==> src/rtl/ex_forwarding_hazard_unit_pkg.sv <==
`default_nettype none
// ============================================================================
// Module   : ex_forwarding_hazard_unit_pkg
// Brief    : Shared constants and helpers for the EX forwarding/hazard unit.
// Revision : 1.0 - initial release
// ============================================================================
package ex_forwarding_hazard_unit_pkg;

    localparam logic [1:0] c_FWD_REGFILE = 2'b00;
    localparam logic [1:0] c_FWD_WB      = 2'b01;
    localparam logic [1:0] c_FWD_MEM     = 2'b10;

    localparam logic [0:0] c_RUN   = 1'b0;
    localparam logic [0:0] c_STALL = 1'b1;

    // Shadow-stage flat layout: {dest, RegWrite, MemRead}, MemRead in bit 0.
    localparam int c_STAGE_CTRL_BITS = 2;
    localparam int c_ST_REGWRITE_IDX = 1;
    localparam int c_ST_MEMREAD_IDX  = 0;

    function automatic logic [1:0] fwdSelect(input logic uses,
                                             input logic hitEx,
                                             input logic hitMem);
        logic [1:0] sel;
        sel = c_FWD_REGFILE;
        if (uses) begin
            if (hitEx)
                sel = c_FWD_MEM;
            else if (hitMem)
                sel = c_FWD_WB;
        end
        return sel;
    endfunction

endpackage
`default_nettype wire

==> src/rtl/hazard_shadow_stage.sv <==
`default_nettype none
// ============================================================================
// Module   : hazard_shadow_stage
// Brief    : One resettable shadow-pipeline stage with bubble insertion.
// Revision : 1.0 - initial release
// ============================================================================
module hazard_shadow_stage #(
    parameter int STAGE_BITS = 7
) (
    input  logic                  clk,
    input  logic                  reset,
    input  logic                  i_bubble,
    input  logic [STAGE_BITS-1:0] i_stage,
    output logic [STAGE_BITS-1:0] o_stage
);

    logic [STAGE_BITS-1:0] r_stage;

    always_ff @(posedge clk or negedge reset) begin
        if (!reset)
            r_stage <= '0;
        else if (i_bubble)
            r_stage <= '0;
        else
            r_stage <= i_stage;
    end

    assign o_stage = r_stage;

endmodule
`default_nettype wire

==> src/rtl/ex_forwarding_hazard_unit.sv <==
`default_nettype none
// ============================================================================
// Module   : ex_forwarding_hazard_unit
// Brief    : EX-stage forwarding selects and load-use stall generation.
//            Optional stall counter enabled by macro HAZARD_STALL_COUNT_EN.
// Revision : 1.0 - initial release
// ============================================================================
module ex_forwarding_hazard_unit
    import ex_forwarding_hazard_unit_pkg::*;
#(
    parameter int REG_ADDR_BITS  = 5,
    parameter int STALL_CNT_BITS = 16
) (
    input  logic                      clk,
    input  logic                      reset,
    input  logic [REG_ADDR_BITS-1:0]  ID_Rs,
    input  logic [REG_ADDR_BITS-1:0]  ID_Rt,
    input  logic                      ID_UsesRs,
    input  logic                      ID_UsesRt,
    input  logic [REG_ADDR_BITS-1:0]  ID_WriteReg,
    input  logic                      ID_RegWrite,
    input  logic                      ID_MemRead,
    input  logic                      Flush,
    output logic [1:0]                ForwardA,
    output logic [1:0]                ForwardB,
`ifdef HAZARD_STALL_COUNT_EN
    output logic [STALL_CNT_BITS-1:0] StallCount,
`endif
    output logic                      Stall
);

    localparam int c_STAGE_BITS = REG_ADDR_BITS + c_STAGE_CTRL_BITS;

    logic [c_STAGE_BITS-1:0]  w_idStage;
    logic [c_STAGE_BITS-1:0]  w_exStage;
    logic [c_STAGE_BITS-1:0]  w_memStage;
    logic [c_STAGE_BITS-1:0]  w_wbStage;
    logic                     w_insertBubble;

    logic [REG_ADDR_BITS-1:0] w_exDest;
    logic                     w_exRegWrite;
    logic                     w_exMemRead;
    logic [REG_ADDR_BITS-1:0] w_memDest;
    logic                     w_memRegWrite;

    logic                     w_exFwdValid;
    logic                     w_memFwdValid;
    logic                     w_loadUse;

    logic [0:0]               r_state;
    logic [1:0]               r_forwardA;
    logic [1:0]               r_forwardB;

    assign w_idStage = {ID_WriteReg, ID_RegWrite, ID_MemRead};

    hazard_shadow_stage #(.STAGE_BITS(c_STAGE_BITS)) u_exStage (
        .clk      (clk),
        .reset    (reset),
        .i_bubble (w_insertBubble),
        .i_stage  (w_idStage),
        .o_stage  (w_exStage)
    );

    hazard_shadow_stage #(.STAGE_BITS(c_STAGE_BITS)) u_memStage (
        .clk      (clk),
        .reset    (reset),
        .i_bubble (1'b0),
        .i_stage  (w_exStage),
        .o_stage  (w_memStage)
    );

    hazard_shadow_stage #(.STAGE_BITS(c_STAGE_BITS)) u_wbStage (
        .clk      (clk),
        .reset    (reset),
        .i_bubble (1'b0),
        .i_stage  (w_memStage),
        .o_stage  (w_wbStage)
    );

    assign w_exDest      = w_exStage[c_STAGE_BITS-1 -: REG_ADDR_BITS];
    assign w_exRegWrite  = w_exStage[c_ST_REGWRITE_IDX];
    assign w_exMemRead   = w_exStage[c_ST_MEMREAD_IDX];
    assign w_memDest     = w_memStage[c_STAGE_BITS-1 -: REG_ADDR_BITS];
    assign w_memRegWrite = w_memStage[c_ST_REGWRITE_IDX];

    // Register 0 is hard-wired, so a write to it is never a forwarding source.
    assign w_exFwdValid  = w_exRegWrite  && (w_exDest  != '0);
    assign w_memFwdValid = w_memRegWrite && (w_memDest != '0);

    assign w_loadUse = (r_state == c_RUN) && w_exMemRead && (w_exDest != '0) &&
                       ((ID_UsesRs && (ID_Rs == w_exDest)) ||
                        (ID_UsesRt && (ID_Rt == w_exDest)));

    assign Stall          = w_loadUse && !Flush;
    assign w_insertBubble = w_loadUse || Flush;

    // Selects are registered so they line up with the instruction in EX.
    always_ff @(posedge clk or negedge reset) begin
        if (!reset) begin
            r_state    <= c_RUN;
            r_forwardA <= c_FWD_REGFILE;
            r_forwardB <= c_FWD_REGFILE;
        end else begin
            r_state <= Stall ? c_STALL : c_RUN;
            if (w_insertBubble) begin
                r_forwardA <= c_FWD_REGFILE;
                r_forwardB <= c_FWD_REGFILE;
            end else begin
                r_forwardA <= fwdSelect(ID_UsesRs,
                                        w_exFwdValid  && (w_exDest  == ID_Rs),
                                        w_memFwdValid && (w_memDest == ID_Rs));
                r_forwardB <= fwdSelect(ID_UsesRt,
                                        w_exFwdValid  && (w_exDest  == ID_Rt),
                                        w_memFwdValid && (w_memDest == ID_Rt));
            end
        end
    end

    assign ForwardA = r_forwardA;
    assign ForwardB = r_forwardB;

`ifdef HAZARD_STALL_COUNT_EN
    logic [STALL_CNT_BITS-1:0] r_stallCount;

    always_ff @(posedge clk or negedge reset) begin
        if (!reset)
            r_stallCount <= '0;
        else if (Stall && (r_stallCount != {STALL_CNT_BITS{1'b1}}))
            r_stallCount <= r_stallCount + {{(STALL_CNT_BITS-1){1'b0}}, 1'b1};
    end

    assign StallCount = r_stallCount;
`else
    logic w_unusedCfg;
    assign w_unusedCfg = (STALL_CNT_BITS > 0);
`endif

    // WB shadow is kept for pipeline fidelity; no decision reads it.
    logic w_unusedStages;
    assign w_unusedStages = ^{w_wbStage, w_memStage[c_ST_MEMREAD_IDX]};

endmodule
`default_nettype wire

==> config.mk <==
export PLATFORM = ihp-sg13g2
export DESIGN_NAME = ex_forwarding_hazard_unit
export DESIGN_NICKNAME = d
export VERILOG_FILES = /design/src/rtl/ex_forwarding_hazard_unit_pkg.sv /design/src/rtl/hazard_shadow_stage.sv /design/src/rtl/ex_forwarding_hazard_unit.sv
export SDC_FILE = /design/constraint.sdc
export NUM_CORES = 1
export LEC_CHECK = 0
export BUFFER_PORTS_ARGS = -buffer_cell sg13g2_buf_2
export CAP_MARGIN = 40
export CORE_AREA = 25 25 88 91
export DETAILED_ROUTE_END_ITERATION = 12
export DIE_AREA = 0 0 113 116
export SYNTH_ARGS = -nofsm -noshare
export SYNTH_HDL_FRONTEND = slang
export SYNTH_SLANG_ARGS = --single-unit
==> constraint.sdc <==
create_clock -name clk -period 1.79 [get_ports clk]
set_input_delay 0.358 -clock clk [delete_from_list [all_inputs] [get_ports clk]]
set_output_delay 0.358 -clock clk [all_outputs]
set_load 0.005 [all_outputs]
Word-level counts from Yosys, hierarchy flattened. Cells that the tools add are included.

Flip-flop bits (word level): 19. Bits in latches: 0. Memory bits (writable): 0. ROM bits: 0. Input port bits: 22. Output and inout bits: 5. Logic and storage cells: 39. Memories: 0.

Add/subtract/negate cells: 0. Multipliers: 0. Div/mod/pow operators: 0. Magnitude comparators: 0. Equality and inequality tests: 6. Shifts and indexed selects: 0. Mux-type cells: 10. Bitwise logic cells: 1. Reductions and logical operators: 17.

Operators with widths (count): $eq A5 B5 Y1 (6); $logic_and A1 B1 Y1 (12); $mux W2 (6); $reduce_bool A5 Y1 (2); $mux W7 (1); $mux W1 (3); $logic_or A1 B1 Y1 (2); $logic_not A1 Y1 (1); $not A1 Y1 (1).

Depth between registers and ports, before layout. Gate-level depths: netlist of run 1.

Depth in word-level cells: 7. Gate-level depth with buffers: 6. Mapped depth without buffers: 5.

Modules after synthesis. From an unflattened synthesis of run 1, not the netlist that was laid out.

Cells, all modules: 85. Area, all modules: 1692.8 um^2.

By module, submodules not included: ex_forwarding_hazard_unit (times used 1, cells an instance 57, area an instance 880.0 um^2, seq. area each 244.9 um^2); hazard_shadow_stage (times used 2, cells an instance 14, area an instance 406.4 um^2, seq. area each 342.9 um^2).

Worst setup path after synthesis of run 1. Ideal clock, no wire load.

Path kind: in2out. From: input ID_Rt[1]. To: output Stall. Arrival time: 0.791 ns. Data required time: 1.432 ns. Setup slack: 0.641 ns. Stages: 4. Path buffers: 0. Cell sequence: xor2_1 nor3_2 a22oi_1 nor3_1.

Word-level cells in the longest chain between the ends: 5.

RTL lines: start: declaration (line ex_forwarding_hazard_unit.sv:17) `input logic [REG_ADDR_BITS-1:0] ID_Rt,`; $eq A5 B5 Y1 (line ex_forwarding_hazard_unit.sv:92) `(ID_UsesRt && (ID_Rt == w_exDest)));`; $logic_and A1 B1 Y1 (line ex_forwarding_hazard_unit.sv:92); $logic_or A1 B1 Y1 (line ex_forwarding_hazard_unit.sv:91) `((ID_UsesRs && (ID_Rs == w_exDest)) ||`; $logic_and A1 B1 Y1 (line ex_forwarding_hazard_unit.sv:90) `assign w_loadUse = (r_state == c_RUN) && w_exMemRead && (w_exDest != '0) &&`; $logic_and A1 B1 Y1 (line ex_forwarding_hazard_unit.sv:94) `assign Stall = w_loadUse && !Flush;`; end: declaration (line ex_forwarding_hazard_unit.sv:29) `output logic Stall`.

No other way between the ends.

Worst setup path in the final report of run 1.
From: register u_exStage.r_stage[4], in the netlist u_exStage.o_stage[4]. To: output Stall.

Word-level cells in the longest chain between the ends: 5. Elaborated cells between the ends (all ways): 9. Classes of those cells: eq/ne: 2; reduce/logical: 7.

RTL lines: start: declaration (line hazard_shadow_stage.sv:17) `logic [STAGE_BITS-1:0] r_stage;`; start signal: assignment (line hazard_shadow_stage.sv:25) `r_stage <= i_stage;`; $eq A5 B5 Y1 (on tied branches) (line ex_forwarding_hazard_unit.sv:91, ex_forwarding_hazard_unit.sv:92); $logic_and A1 B1 Y1 (on tied branches) (line ex_forwarding_hazard_unit.sv:91, ex_forwarding_hazard_unit.sv:92); $logic_or A1 B1 Y1 (line ex_forwarding_hazard_unit.sv:91); $logic_and A1 B1 Y1 (*) (line ex_forwarding_hazard_unit.sv:90); $logic_and A1 B1 Y1 (*) (line ex_forwarding_hazard_unit.sv:94).

Mark *: on every way between the ends. The rest lies on a longest branch, timed or not.

==> results of run 1 <==
worst max-delay path by stage:
stage                              startpoint                              to  slack [ps]  cells after the start
2_1_floorplan                        ID_Rt[1]                           Stall         640                      4
3_5_place_dp                         ID_Rt[1]  u_exStage.o_stage[6]$_DFF_PN0_         340                      7
3_3_place_gp                         ID_Rt[1]  u_exStage.o_stage[0]$_DFF_PN0_         380                      7
4_1_cts        u_exStage.o_stage[5]$_DFF_PN0_                           Stall         380                      5
5_1_grt        u_exStage.o_stage[5]$_DFF_PN0_                           Stall         290                      5
6_report       u_exStage.o_stage[4]$_DFF_PN0_                           Stall         390                      5
layer usage:
layer   GRT usage  wire length [um]
Metal5          0                 0
Metal3    0.05067              1163
Metal2    0.09810              1802
Metal4          0               128
Yosys cell counts:
cell / count / area (um2)
or4_1: 1 / 14.52
nor4_1: 3 / 32.66
nand2b_1: 1 / 9.072
nor2_1: 9 / 65.32
dfrbpq_1: 18 / 881.8
nand4_1: 4 / 43.55
nor3_1: 7 / 63.50
nand3b_1: 1 / 12.70
xnor2_1: 4 / 58.06
o21ai_1: 2 / 18.14
a22oi_1: 1 / 10.85
nor3_2: 2 / 32.66
buf_4: 1 / 14.52
xor2_1: 16 / 232.2
inv_1: 10 / 54.43
report_power, final:
part | total [mW] | switching (mW) | internal [mW]
sequential | 0.565 | 0.00934 | 0.555
combinational | 0.0709 | 0.0362 | 0.0347
clock | 0.149 | 0.0901 | 0.0589
layout make-up:
| cell class | count | share of cell area |
|---|---|---|
| Inverter | 10 | 0.02953 |
| Clock inverter | 2 | 0.005906 |
| Clock buffer | 5 | 0.02461 |
| Sequential cell | 18 | 0.4783 |
| Timing Repair Buffer | 29 | 0.1398 |
| Multi-Input combinational cell | 51 | 0.3219 |
through the flow:
step	setup WS [ps]	instance area [um2]
floorplan	640.8	1544
CTS	377.8	1843
detailed placement	341.8	1787
finish	388.2	1843
global placement	380.1	1787
global route	290.2	1843
registers in the layout, indices dropped and copies added, names as in the netlist:
register / count
r_state: 1
u_exStage.o_stage: 7
u_memStage.o_stage: 6
ForwardB: 2
ForwardA: 2
kinds of logic (layout without fill, tap and decap cells):
group / Yosys count / count (layout) / synth area share
buf+inv: 11 / 46 / 0.04465
simple gates: 28 / 28 / 0.1774
flops: 18 / 18 / 0.5711
compound gates: 3 / 3 / 0.01878
xor+xnor: 20 / 20 / 0.1880
worst max-delay path, delay by kind of cell, from the launching register on:
| kind | cells | cell delay [ps] |
|---|---|---|
| compound gates | 1 | 130 |
| xor+xnor | 1 | 130 |
| flops | 1 | 220 |
| simple gates | 2 | 260 |
| buf+inv | 1 | 110 |
==> run_results.csv, run 1 <==
group,metric,value,unit
clocking,clockBufferDepth,2,
setup_path,r2r_setup_slack,550,ps
routing,wire_per_inst,26.90,um
layout,final_cell_mix,"31 x buf_2, 18 x dfrbpq_1, 16 x xor2_1, 12 x inv_1, 9 x nor2_1",
synthesis,syn_avg_cell_area,19.30,um2
clocking,cts.repair.resized,0,
setup_path,worstSetupPathType,"register to output port",
floorplan,fp.dieW,113,um
power,vdd_drop_max,0.002742,V
layout,fin_util,0.4597,
setup_path,arrival,1040,ps
power,leakagePower,141.8,nW
clocking,hold_buffers,0,
routing,ant_nets,0,
synthesis,synth-seq-cells,18,
flow_run,max_cap_viol_count,0,
power,p_per_area,425.7,mW/mm2
clocking,cts_setup_buffers,0,
setup_path,crit_path_max_incr_delay,220,ps
synthesis,syn-instance-count,80,
synthesis,synth_nets,102,
timing,fin_hold_ws,238.0,ps
setup_path,cp-start-kind,"register",
timing,min_period,1402,ps
setup_path,crit_fanout,4,
global_routing,grt.total_usage,0.03601,
layout,fillers,253,
global_routing,grt_max_degree,9,
setup_path,r2r-end,"u_exStage.o_stage[6]$_DFF_PN0_",
timing,period_share,0.7831,
floorplan,nWellTaps,0,
setup_path,end_kind,"output port",
synthesis,yosysSeqAreaShare,0.5711,
global_routing,first_global_vias,692,
clocking,cts_tree,"done",
synthesis,netlist_area,0.001544,mm2
floorplan,dieArea,0.01311,mm2
layout,area_growth,19.39,%
layout,final_cells,115,
outcome,status,"finished, final reports clean",
layout,multi_input_area,593.3,um2
timing,drv_fanout,0,
routing,routed_wl,3094,um
global_routing,grt_remaining_overflow,0,
timing,worst_pin_slew,260.0,ps
placed_design,dpl.hpwl,2566,um
timing,fmax,713.4,MHz
clocking,cts_num_sinks,18,
placed_design,place.gp.congestion,0.4935,
routing,drt_first_iter_violations,60,
routing,vias,660,
layout,final_layout_size_suffix_gt1_frac,0.2870,
floorplan,core,0.004010,mm2
timing,rsz0062_at_grt,"false",
setup_path,cp.required,1430,ps
synthesis,yosys.cell_types.count,15,
floorplan,initial_core_util,0.3851,
timing,final-hold-violation-count,0,
hold_path,hp-start,"u_exStage.o_stage[1]$_DFF_PN0_",
placed_design,port_buffers,26,
floorplan,ioPinCount,27,
floorplan,die_y,116,um
floorplan,fp-row-count,17,
setup_path,path_cells,"xor2_1 > nor3_1 > a22oi_1 > nor3_1 > buf_2",
hold_path,whs_path_depth,0,
hold_path,whs_endpoint,"u_memStage.o_stage[1]$_DFF_PN0_",
clocking,htree_levels,2,
clocking,clockRootBuffer,"buf_2",
power,total_power,0.7847,mW
layout,num_antenna_cells,0,
hold_path,hold_class,"register to register",
routing,dr.pass1.iters,4,
layout,seqCellArea,881.8,um2
clocking,numCtsBuffers,5,
clocking,path_clk_slew,60,ps
timing,timing.slew.headroom,0.8963,
clocking,clkLatencyLatePin,190,ps
timing,skew,10.24,ps
setup_path,r2r_cells,6,
synthesis,yosysWarningCount,1,
placed_design,post-place-cells,108,
timing,finalMaxSlewViolations,0,
routing,drc,0,
setup_path,cp_common_cell,"nor3_1",
global_routing,grt_pass1_wl,4809,um
setup_path,reg2reg_from,"u_exStage.o_stage[4]$_DFF_PN0_",
setup_path,slowest_stage,"dfrbpq_1",
layout,final_common_cell,"buf_2",
global_routing,grt_antenna_before_repair,0,
layout,nNetsFinal,137,
timing,tns,0,ps
timing,setup-violations-final,0,
routing,viasPerCell,5.739,
No activity file was read; power rests on OpenSTA's default activity.
==> inputs of run 2 (changes only) <==
--- a/config.mk
+++ b/config.mk
@@ -5,11 +5,13 @@
 export SDC_FILE = /design/constraint.sdc
 export NUM_CORES = 1
 export LEC_CHECK = 0
+export ABC_AREA = 1
 export BUFFER_PORTS_ARGS = -buffer_cell sg13g2_buf_2
 export CAP_MARGIN = 40
 export CORE_AREA = 25 25 88 91
 export DETAILED_ROUTE_END_ITERATION = 12
 export DIE_AREA = 0 0 113 116
+export PLACE_DENSITY = 0.67
 export SYNTH_ARGS = -nofsm -noshare
 export SYNTH_HDL_FRONTEND = slang
 export SYNTH_SLANG_ARGS = --single-unit
==> constraint.sdc (replaced) <==
create_clock -name clk -period 1.3 [get_ports clk]
set_input_delay 0.26 -clock clk [delete_from_list [all_inputs] [get_ports clk]]
set_output_delay 0.26 -clock clk [all_outputs]
set_load 0.005 [all_outputs]
==> run_results.csv, run 2 <==
group,metric,value,unit
synthesis,yosys.cell_types.count,16,
clocking,htree_levels,2,
power,leakagePower,133.5,nW
timing,min_period,1277,ps
setup_path,slowest_stage,"dfrbpq_1",
synthesis,synth-seq-cells,18,
layout,postLayoutCellArea,0.001981,mm2
synthesis,synth_area_leaders,"dfrbpq_1 53%, xor2_1 9.7%, nor2b_2 8.5%",
clocking,cts_num_sinks,18,
routing,drc,0,
layout,num_antenna_cells,0,
timing,final-hold-violation-count,0,
synthesis,synth_common_cells,"18 x dfrbpq_1, 11 x nor2b_2, 11 x xor2_1",
hold_path,hold_class,"register to register",
outcome,status,"finished, final reports clean",
layout,largest_reg_flops,7,
setup_path,cp_top_family,"simple AND/OR/NAND/NOR gates",
setup_path,critPathBufInv,1,
global_routing,grt_remaining_overflow,0,
synthesis,syn_avg_cell_area,18.53,um2
timing,worst_pin_slew,242.2,ps
timing,skew,5.611,ps
synthesis,yosysWarningCount,1,
synthesis,synth.top_cell.area_share,0.5347,
clocking,hold_buffers,0,
layout,fin_util,0.4941,
routing,vias,646,
floorplan,ioPinCount,27,
timing,setup-violations-final,0,
global_routing,grt_antenna_before_repair,0,
global_routing,grt.total_usage,0.03295,
clocking,clockRootBuffer,"buf_2",
setup_path,arrival,1020,ps
routing,ant_nets,0,
flow_run,max_cap_viol_count,0,
setup_path,crit_fanout,4,
layout,final_layout_size_suffix_gt1_frac,0.4016,
floorplan,fp-row-count,17,
setup_path,end_kind,"output port",
timing,fmax,783.0,MHz
placed_design,port_buffers,26,
floorplan,initial_core_util,0.4113,
placed_design,dpl.hpwl,2355,um
clocking,clkLatencyLatePin,190,ps
setup_path,crit_path_max_incr_delay,230,ps
setup_path,path_cells,"xor2_1 > nor2_1 > nand3_1 > nand2_1 > nand2_2 > nor2_2 > buf_2",
floorplan,dieArea,0.01311,mm2
global_routing,grt_pass1_wl,4442,um
timing,rsz0062_at_grt,"true",
synthesis,netlist_area,0.001649,mm2
clocking,path_clk_slew,50,ps
placed_design,placed_cell_area,0.001891,mm2
clocking,cts_tree,"done",
layout,final_cell_mix,"31 x buf_2, 15 x dfrbpq_1, 11 x xor2_1, 11 x nor2b_2",
synthesis,synth_nets,111,
floorplan,core,0.004010,mm2
timing,finalMaxSlewViolations,0,
timing,timing.slew.headroom,0.9034,
global_routing,grt_max_degree,9,
timing,drv_fanout,0,
routing,routed_wl,2827,um
routing,viasPerCell,5.087,
setup_path,worstSetupPathType,"register to output port",
global_routing,first_global_vias,680,
floorplan,fp.dieW,113,um
clocking,clockBufferDepth,2,
timing,period_share,0.9824,
synthesis,syn-instance-count,89,
setup_path,cp.required,1040,ps
clocking,numCtsBuffers,5,
routing,drt_first_iter_violations,19,
power,vdd_drop_max,0.005368,V
synthesis,synth_most_common_cell,"dfrbpq_1",
layout,final_common_cell,"buf_2",
synthesis,yosysSeqAreaShare,0.5347,
layout,nNetsFinal,149,
synthesis,synth_ff_type,"dfrbpq_1",
routing,wire_per_inst,22.26,um
power,p_per_area,548.4,mW/mm2
placed_design,place.gp.congestion,0.4985,
floorplan,die_y,116,um
layout,area_growth,20.13,%
routing,dr.pass1.iters,4,
synthesis,yosys.area.top_type,"dfrbpq_1",
setup_path,cp-start-kind,"register",
floorplan,nWellTaps,0,
run 2: power breakdown:
group / internal, mW / total, mW / switching, mW
sequential: 0.767 / 0.779 / 0.0118
combinational: 0.0604 / 0.109 / 0.0490
clock: 0.0809 / 0.198 / 0.117
run 2: worst register-to-register path, stage delays in order (launching register included):
cell,delay (ps)
dfrbpq_1,230
xor2_1,130
nor2_1,100
nand3_1,100
nand2_1,60
nand2_2,60
nand2_2,80
buf_4,140
nor2b_2,40
run 2: what timing repair did:
item,4_1_cts,5_1_grt
setup buffers,0,3
endpoints found under the setup margin,1,1
pin swaps,0,5
gates resized for setup,4,1
run 2: cell type report:
type / count / area, um2
clock buffer: 5 / 45.36
timing repair buffer: 32 / 286.7
clock inverter: 2 / 10.89
fill: 254 / 2029
inverter: 6 / 32.66
multi-input combinational: 64 / 718.5
sequential: 18 / 887.2
run 2: cell families (layout without fill, tap and decap cells):
kind of cell    after synthesis  in the layout  share of synthesized area
flops                        18             18                     0.5347
simple gates                 43             43                     0.2530
xor+xnor                     19             19                     0.1672
compound gates                2              2                    0.01100
buf+inv                       7             45                    0.03410
run 2: per-layer routing:
metal   routed length (um)  vias to the layer above  global-route usage
Metal2                1689                      272             0.08790
Metal5                   0                        -                   0
Metal1                   -                      370                   -
Metal3                1115                        4             0.04787
Metal4                  22                        0                   0
run 2: path summary, 6_finish.rpt:
path                                                 from                              end  slack (ps)  cells after the start
min in group asynchronous                           reset            ForwardB[0]$_DFF_PN0_         260                      1
hold reg to reg            u_exStage.o_stage[1]$_DFF_PN0_  u_memStage.o_stage[1]$_DFF_PN0_         210                      0
hold / removal             u_exStage.o_stage[1]$_DFF_PN0_  u_memStage.o_stage[1]$_DFF_PN0_         210                      0
max in group asynchronous                           reset            ForwardA[1]$_DFF_PN0_         740                      2
setup reg to reg           u_exStage.o_stage[3]$_DFF_PN0_   u_exStage.o_stage[6]$_DFF_PN0_         260                      8
setup / recovery           u_exStage.o_stage[3]$_DFF_PN0_                            Stall          20                      7
run 2: stage by stage:
step	hold WS, ps	setup slack [ps]	total power, mW	cells	TNS [ps]
after CTS	197.2	25.70	1.088	124	0
after floorplan	191.1	336.9	0.8512	89	0
after detailed placement	197.7	73.48	0.8945	117	0
after global routing	205.3	-92.06	1.127	127	-92.06
after global placement	194.8	101.8	0.8931	117	0
final	209.8	22.86	1.087	127	0
==> inputs of run 3 (changes only) <==
--- a/config.mk
+++ b/config.mk
@@ -5,13 +5,12 @@
 export SDC_FILE = /design/constraint.sdc
 export NUM_CORES = 1
 export LEC_CHECK = 0
-export ABC_AREA = 1
+export ABC_AREA = 0
 export BUFFER_PORTS_ARGS = -buffer_cell sg13g2_buf_2
 export CAP_MARGIN = 40
 export CORE_AREA = 25 25 88 91
 export DETAILED_ROUTE_END_ITERATION = 12
 export DIE_AREA = 0 0 113 116
-export PLACE_DENSITY = 0.67
 export SYNTH_ARGS = -nofsm -noshare
 export SYNTH_HDL_FRONTEND = slang
 export SYNTH_SLANG_ARGS = --single-unit
==> run_results.csv, run 3 (synthesized netlist as in run 1, its figures left out) <==
group,metric,value,unit
global_routing,grt_max_degree,9,
routing,wl_metal3,1185,um
routing,wl_metal4,84,um
layout,final_layout_size_suffix_gt1_frac,0.3361,
floorplan,fp.dieW,113,um
setup_path,crit_path_end,"Stall",
clocking,path_clk_slew,60,ps
power,vdd_drop_max,0.002628,V
placed_design,port_buffers,26,
timing,rsz0062_at_grt,"true",
timing,period_share,0.9624,
setup_path,crit_fanout,4,
layout,num_antenna_cells,0,
global_routing,grt.total_usage,0.03507,
clocking,cts_num_sinks,18,
global_routing,grt-busiest-layer,"Metal2",
clocking,numCtsBuffers,5,
power,leakagePower,142.3,nW
placed_design,dpl.hpwl,2429,um
placed_design,post-place-cells,109,
timing,fmax,799.3,MHz
global_routing,grt_remaining_overflow,0,
layout,postLayoutCellArea,0.001896,mm2
timing,skew,7.265,ps
global_routing,grt_util_metal4,0,
floorplan,core,0.004010,mm2
setup_path,r2r_setup_slack,180,ps
timing,setup-violations-final,0,
layout,final_cell_mix,"31 x buf_2, 16 x xor2_1, 13 x dfrbpq_1, 12 x inv_1, 9 x nor2_1",
routing,wire_per_inst,25.04,um
clocking,htree_levels,2,
routing,drt_first_iter_violations,70,
global_routing,grt_pass1_wl,4579,um
layout,fin_util,0.4729,
timing,worst_pin_slew,165.7,ps
floorplan,ioPinCount,27,
power,p_per_area,570.9,mW/mm2
routing,drc,0,
setup_path,reg2reg_from,"u_exStage.o_stage[5]$_DFF_PN0_",
power,total_power,1.083,mW
setup_path,crit_start,"u_exStage.o_stage[5]$_DFF_PN0_",
floorplan,initial_core_util,0.3851,
outcome,status,"finished, final reports clean",
clocking,cts_tree,"done",
layout,final_cells,119,
placed_design,placed_cell_area,0.001794,mm2
timing,fin_ws,48.92,ps
setup_path,worstSetupPathType,"register to output port",
setup_path,cp-start-kind,"register",
global_routing,grt_antenna_before_repair,0,
setup_path,r2r_cells,7,
timing,drv_fanout,0,
global_routing,first_global_vias,706,
layout,largest_reg_flops,7,
clocking,clockRootBuffer,"buf_2",
placed_design,place_ws,72.22,ps
floorplan,nWellTaps,0,
routing,viasPerCell,5.513,
floorplan,fp-row-count,17,
hold_path,hold_class,"input pin to register",
floorplan,dieArea,0.01311,mm2
layout,area_growth,22.80,%
placed_design,place.gp.congestion,0.4935,
global_routing,metal3_usage,0.05375,
layout,nNetsFinal,141,
clocking,clkLatencyLatePin,190,ps
setup_path,cp.required,1040,ps
timing,finalMaxSlewViolations,0,
clocking,clockBufferDepth,2,
floorplan,die_y,116,um
routing,routedLengthmetal2,1710,um
routing,ant_nets,0,
routing,dr.pass1.iters,4,
setup_path,r2r-end,"u_exStage.o_stage[6]$_DFF_PN0_",
timing,final-hold-violation-count,0,
timing,timing.slew.headroom,0.9339,
flow_run,max_cap_viol_count,0,
routing,routed_wl,2980,um
timing,min_period,1251,ps
routing,vias,656,
setup_path,end_kind,"output port",
global_routing,use_metal2,0.09001,
layout,final_common_cell,"buf_2",
setup_path,arrival,990,ps
run 3: final cells by class:
cell class,count,area (um2)
fillers,233,2114
clock buffers,5,45.36
inverters,10,54.43
repair buffers,33,286.7
flip-flops and latches,18,890.9
multi-input cells,51,607.8
clock inverters,2,10.89
run 3: worst min-delay path by stage:
| stage | startpoint | to | slack [ps] | cells past startpoint |
|---|---|---|---|---|
| global placement | u_exStage.o_stage[1]$_DFF_PN0_ | u_memStage.o_stage[1]$_DFF_PN0_ | 220 | 0 |
| finish | ID_MemRead | u_exStage.o_stage[0]$_DFF_PN0_ | 210 | 3 |
| floorplan | u_exStage.o_stage[1]$_DFF_PN0_ | u_memStage.o_stage[1]$_DFF_PN0_ | 200 | 0 |
| CTS | Flush | r_state$_DFF_PN0_ | 190 | 2 |
| detailed placement | u_exStage.o_stage[1]$_DFF_PN0_ | u_memStage.o_stage[1]$_DFF_PN0_ | 220 | 0 |
| global route | ID_WriteReg[0] | u_exStage.o_stage[2]$_DFF_PN0_ | 170 | 3 |
run 3: repair_timing:
item	in CTS	in global routing
setup buffers	0	3
setup endpoints to repair	1	1
pin swaps	2	3
hold buffers	0	0
resized for setup	1	6
run 3: routing by layer:
layer,up-vias,share of wire
Metal3,12,0.40
Metal2,290,0.57
Metal5,-,0
Metal4,0,0.028
Metal1,354,-
run 3: power by group:
group	internal, mW	switching (mW)
logic	0.0496	0.0504
registers	0.768	0.0125
clock network	0.0809	0.121
total	0.899	0.183
run 3: worst max-delay path, cell delays in order (launching register included):
cell and delay (ps):
dfrbpq_2 210, xor2_1 110, nor3_2 130, a22oi_1 130, nor3_2 120, buf_2 100
run 3: stage by stage:
stage	setup TNS, ps	hold WS, ps
6_report	0	206.8
5_1_grt	-62.06	174.0
4_1_cts	0	188.0
3_5_place_dp	0	220.7
3_3_place_gp	0	221.9
2_1_floorplan	0	202.6
